===== src/rtl/gray_fifo_pkg.sv =====
// rtl/gray_fifo_pkg.sv - shared pointer-width derivation and Gray decode helper
package gray_fifo_pkg;

  localparam int GRAY_CHK_W = 32;

  function automatic int ptr_width(input int vec_w);
    return vec_w + 1;
  endfunction

  // Decodes a zero-extended Gray value; used to cross-check pointer encodings.
  function automatic logic [GRAY_CHK_W-1:0] gray_to_bin(input logic [GRAY_CHK_W-1:0] gray);
    logic [GRAY_CHK_W-1:0] bin;
    bin[GRAY_CHK_W-1] = gray[GRAY_CHK_W-1];
    for (int i = GRAY_CHK_W - 2; i >= 0; i--) begin
      bin[i] = bin[i+1] ^ gray[i];
    end
    return bin;
  endfunction

endpackage


===== src/rtl/Binary_to_Gray.sv =====
// rtl/Binary_to_Gray.sv - combinational binary to reflected Gray code converter
module Binary_to_Gray #(
  parameter int VEC_W = 4
) (
  input  logic [VEC_W-1:0] bin_i,
  output logic [VEC_W-1:0] gray_o
);

  assign gray_o = bin_i ^ (bin_i >> 1);

endmodule


===== src/rtl/gray_fifo_ctrl.sv =====
// rtl/gray_fifo_ctrl.sv - single-clock FIFO controller with registered Gray pointers
module gray_fifo_ctrl
  import gray_fifo_pkg::*;
#(
  parameter int VEC_W = 4,
  localparam int PTR_W = ptr_width(VEC_W)
) (
  input  logic             clk_i,
  input  logic             rst_ni,
  input  logic             clear_i,
  input  logic             wr_valid_i,
  output logic             wr_ready_o,
  output logic             wr_en_o,
  output logic [VEC_W-1:0] wr_addr_o,
  output logic             rd_valid_o,
  input  logic             rd_ready_i,
  output logic [VEC_W-1:0] rd_addr_o,
  output logic [PTR_W-1:0] wr_ptr_gray_o,
  output logic [PTR_W-1:0] rd_ptr_gray_o,
  output logic [PTR_W-1:0] count_o,
  output logic             full_o,
  output logic             empty_o
);

  // Full when pointers differ by exactly the depth: Gray form flips the two MSBs.
  localparam logic [PTR_W-1:0] FULL_XOR = PTR_W'(3) << (PTR_W - 2);

  logic [PTR_W-1:0] wr_ptr_q, wr_ptr_d;
  logic [PTR_W-1:0] rd_ptr_q, rd_ptr_d;
  logic [PTR_W-1:0] wr_gray_q, wr_gray_d;
  logic [PTR_W-1:0] rd_gray_q, rd_gray_d;
  logic             push, pop;
  logic             full, empty;

  assign empty = (wr_gray_q == rd_gray_q);
  assign full  = (wr_gray_q == (rd_gray_q ^ FULL_XOR));

  always_comb begin
    push     = wr_valid_i & ~full;
    pop      = rd_ready_i & ~empty;
    wr_ptr_d = wr_ptr_q;
    rd_ptr_d = rd_ptr_q;
    if (!rst_ni || clear_i) begin
      wr_ptr_d = '0;
      rd_ptr_d = '0;
    end else begin
      if (push) wr_ptr_d = wr_ptr_q + PTR_W'(1);
      if (pop)  rd_ptr_d = rd_ptr_q + PTR_W'(1);
    end
  end

  // Gray pointers are encoded from the next binary value so they update in lockstep.
  Binary_to_Gray #(.VEC_W(PTR_W)) u_wr_b2g (
    .bin_i  (wr_ptr_d),
    .gray_o (wr_gray_d)
  );

  Binary_to_Gray #(.VEC_W(PTR_W)) u_rd_b2g (
    .bin_i  (rd_ptr_d),
    .gray_o (rd_gray_d)
  );

  always_ff @(posedge clk_i) begin
    if (!rst_ni) begin
      wr_ptr_q  <= '0;
      rd_ptr_q  <= '0;
      wr_gray_q <= '0;
      rd_gray_q <= '0;
    end else begin
      wr_ptr_q  <= wr_ptr_d;
      rd_ptr_q  <= rd_ptr_d;
      wr_gray_q <= wr_gray_d;
      rd_gray_q <= rd_gray_d;
    end
  end

  assign wr_ready_o    = ~full;
  assign rd_valid_o    = ~empty;
  assign wr_en_o       = push & ~clear_i & rst_ni;
  assign wr_addr_o     = wr_ptr_q[VEC_W-1:0];
  assign rd_addr_o     = rd_ptr_q[VEC_W-1:0];
  assign wr_ptr_gray_o = wr_gray_q;
  assign rd_ptr_gray_o = rd_gray_q;
  assign count_o       = wr_ptr_q - rd_ptr_q;
  assign full_o        = full;
  assign empty_o       = empty;

endmodule


===== config.mk =====
export PLATFORM = asap7
export DESIGN_NAME = gray_fifo_ctrl
export DESIGN_NICKNAME = d
export VERILOG_FILES = /design/src/rtl/gray_fifo_pkg.sv /design/src/rtl/Binary_to_Gray.sv /design/src/rtl/gray_fifo_ctrl.sv
export SDC_FILE = /design/constraint.sdc
export NUM_CORES = 1
export LEC_CHECK = 0
export BUFFER_PORTS_ARGS = -buffer_cell BUFx2_ASAP7_75t_R
export CAP_MARGIN = 20
export CORE_AREA = 1 1 8.5 8
export CORNER = BC
export DETAILED_ROUTE_END_ITERATION = 16
export DIE_AREA = 0 0 9.5 9
export HOLD_SLACK_MARGIN = 8.0
export PLACE_DENSITY_LB_ADDON = 0.15
export SLEW_MARGIN = 20
export SYNTH_ARGS = -nofsm -noshare
export SYNTH_HDL_FRONTEND = slang
export SYNTH_SLANG_ARGS = --single-unit

===== constraint.sdc =====
# times in ps, capacitances in fF
create_clock -name clk_i -period 290 [get_ports clk_i]
set_input_delay 0 -clock clk_i [delete_from_list [all_inputs] [get_ports clk_i]]
set_output_delay 0 -clock clk_i [all_outputs]
set_load 3 [all_outputs]

==> flow_summary.ini <==
[run_status]
status = completed

[synth]
yosysSeqAreaShare_pct = 30.7
synthCells = 136
avgSynthCellArea_um2 = 0.126
synthAdderAreaFrac_pct = 3.58
netlist_area_um2 = 17.1
yosysUniqueCellTypes = 27
syn_nets = 144
synth_top_area_share_pct = 30.7
synthXorXnorAreaFrac_pct = 8.79
synth-compound-area-share_pct = 17.1
synth_warnings = 1
synth_comb_area_leader = simple AND/OR/NAND/NOR gates
ys_ff_latch = 18
synth_area_leaders = DFFHQNx1 (31%), AND3x1 (9.2%), AO21x1 (6.1%)
synthSimpleGateAreaFrac_pct = 26.8
synth_area_leader_cell = DFFHQNx1

[worst_setup_path]
cp.arrival_ps = 251
endpoint_kind = output pin
worstSetupPathType = reg -> out
crit_path_max_fanout = 6
cp.required_ps = 290
cp_top_family = adder cells
critPathBufInv = 4
slowest_stage = DFFHQNx1
slowest_delay_ps = 55
worstPathCellList = INVx1 -> AND2x2 -> FAx1 -> INVx1 -> FAx1 -> FAx1 -> INVx1 -> BUFx2
cp-start-kind = register

[layout]
synthToLayoutAreaGrowth_pct = 21.1
stdcell_count = 219
nNetsFinal = 178
diodes = 0
final_cell_area_um2 = 20.7
layout-drive-gt1-share_pct = 39.6

[floorplan]
core_area_um2 = 50.3
die_h_um = 9
io_pins = 33
die_w_um = 9.50
rows = 25
die_area_um2 = 85.5
initial_utilization_pct = 34.0

[drt]
vias_per_cell = 5.94
vias = 1300
drc = 0
wl_um = 367
drt_iter0_markers = 25
first_pass_iters = 4
antenna_left = 0
routedWlPerCell_um = 1.68

[timing]
finalSetupViolCount = 0
slew_viol_final = 0
grt_setup_unrepaired = false
hold_violations = 0
tns_ps = 0
worst-slew-pin-transition_ps = 61.1
period_needed_ps = 251
min_period_over_period_pct = 86.7
layout_setup_ws_ps = 38.6
maxSlewHeadroom_pct = 80.9
max_freq_ghz = 3.98
skew_ps = 2.68

[global_routing]
grt_overflow = 0
grt_pass1_wl_um = 589
grt_max_degree = 18
grt_pass1_vias = 1255
track_usage_pct = 5.48

[placement]
place_hpwl_um = 285
port_buffers = 32
place_congestion = 0.513
dpl_worst_slack_ps = 79.9
place_area_um2 = 20.0
place_inst = 210

[clock_network]
numCtsBuffers = 3
path_clk_slew_ps = 23
clk_latency_ps = 34
cts_setup_buffers = 0
cts_max_level = 1
clk_path_buf_depth = 2
cts_tree = built
clock-sinks = 18
root_buffer = BUFx2

[power_and_ir_drop]
p_leak_nw = 13.6
vdd_drop_max_mv = 1.50
power.total_w = 0.000179
power.density_nw_per_um2 = 8630

[job]
maxCapViolCount = 0

[worst_hold_path]
hp-class = in -> reg
-- registers in the layout, summed over array words and instances (netlist names) --
name,cells
rd_ptr_q,5
wr_ptr_gray_o,4
rd_ptr_gray_o,4
wr_ptr_q,5
-- cells in the final DEF (no fill, tap or decap), types with 4 or more instances in the layout --
cell type and n:
INVx1 22, OR3x1 4, XNOR2x1 4, AO21x1 12, OA211x2 9, AND3x1 18
BUFx2 40, NAND2x1 4, OAI21x1 4, DFFHQNx1 18, AND4x1 7
-- through the flow --
stage,util [%],hold slack (ps)
floorplan,-,13.9
global placement,39.7,36.2
detailed placement,39.7,37.4
CTS,41.1,10.4
global route,41.1,11.7
finish,41.1,11.5
-- synthesized netlist by cell type, drive strengths merged --
master	number
AND3	18
AO21	12
AND5	2
NAND2	4
XNOR2	6
NOR2	1
BUF	8
AND4	9
AOI211	2
XOR2	3
OAI21	4
OA211	9
OR4	4
OR3	4
INV	26
DFFHQN	18
FA	3
AND2	3
-- area by class of cell --
type                    instances  area, um^2
repair buffers                 37        2.70
clock buffers                   4       0.335
well taps                      50        1.46
flip-flops and latches         18        5.25
inverters                      26        1.34
fillers                       283        29.6
multi-input cells              84        9.61
-- cell families (layout without fill, tap and decap cells) --
family                   after synthesis  in the layout
buffers and inverters                 34             67
flip-flops                            18             18
AND/OR/NAND/NOR                       45             45
XOR/XNOR                               9              9
adder cells (fa/ha/maj)                3              3
AO/OA/AOI/OAI                         27             27
-- worst paths after layout --
kind / startpoint / endpoint / slack, ps / cells after the start
max reg2reg: wr_ptr_q[4] / wr_ptr_gray_o[3] / 99 / 6
min: clear_i / rd_ptr_gray_o[2] / 12 / 5
min reg2reg: wr_ptr_q[3] / wr_ptr_gray_o[2] / 55 / 2
max: rd_ptr_q[0] / count_o[3] / 39 / 8
-- layer usage --
metal | track usage [%] | wire length [um]
M5 | 2.06 | 16
M7 | 0 | 0
M6 | 0 | 0
M3 | 10.5 | 168
M4 | 2.23 | 39
M2 | 12.0 | 143
-- report_power, final --
part | switching [W] | leakage [nW] | internal (W)
clock network | 0.0000309 | 0.217 | 0.0000223
registers | 0.00000172 | 2.96 | 0.0000942
logic | 0.0000173 | 10.4 | 0.0000121
total | 0.0000499 | 13.6 | 0.000129
-- tightest hold or removal path, stage by stage --
cell      delay, ps
BUFx2            10
BUFx2            14
OR3x1            13
AOI211x1          7
AO21x1           14
-- timing repair --
item | 4_1_cts | 5_1_grt
endpoints found under the hold margin | 13 | 0
endpoints found under the setup margin | 0 | 0
resized for setup | 0 | 0
hold buffers | 5 | 0
Power figures use the tool's default switching activity.
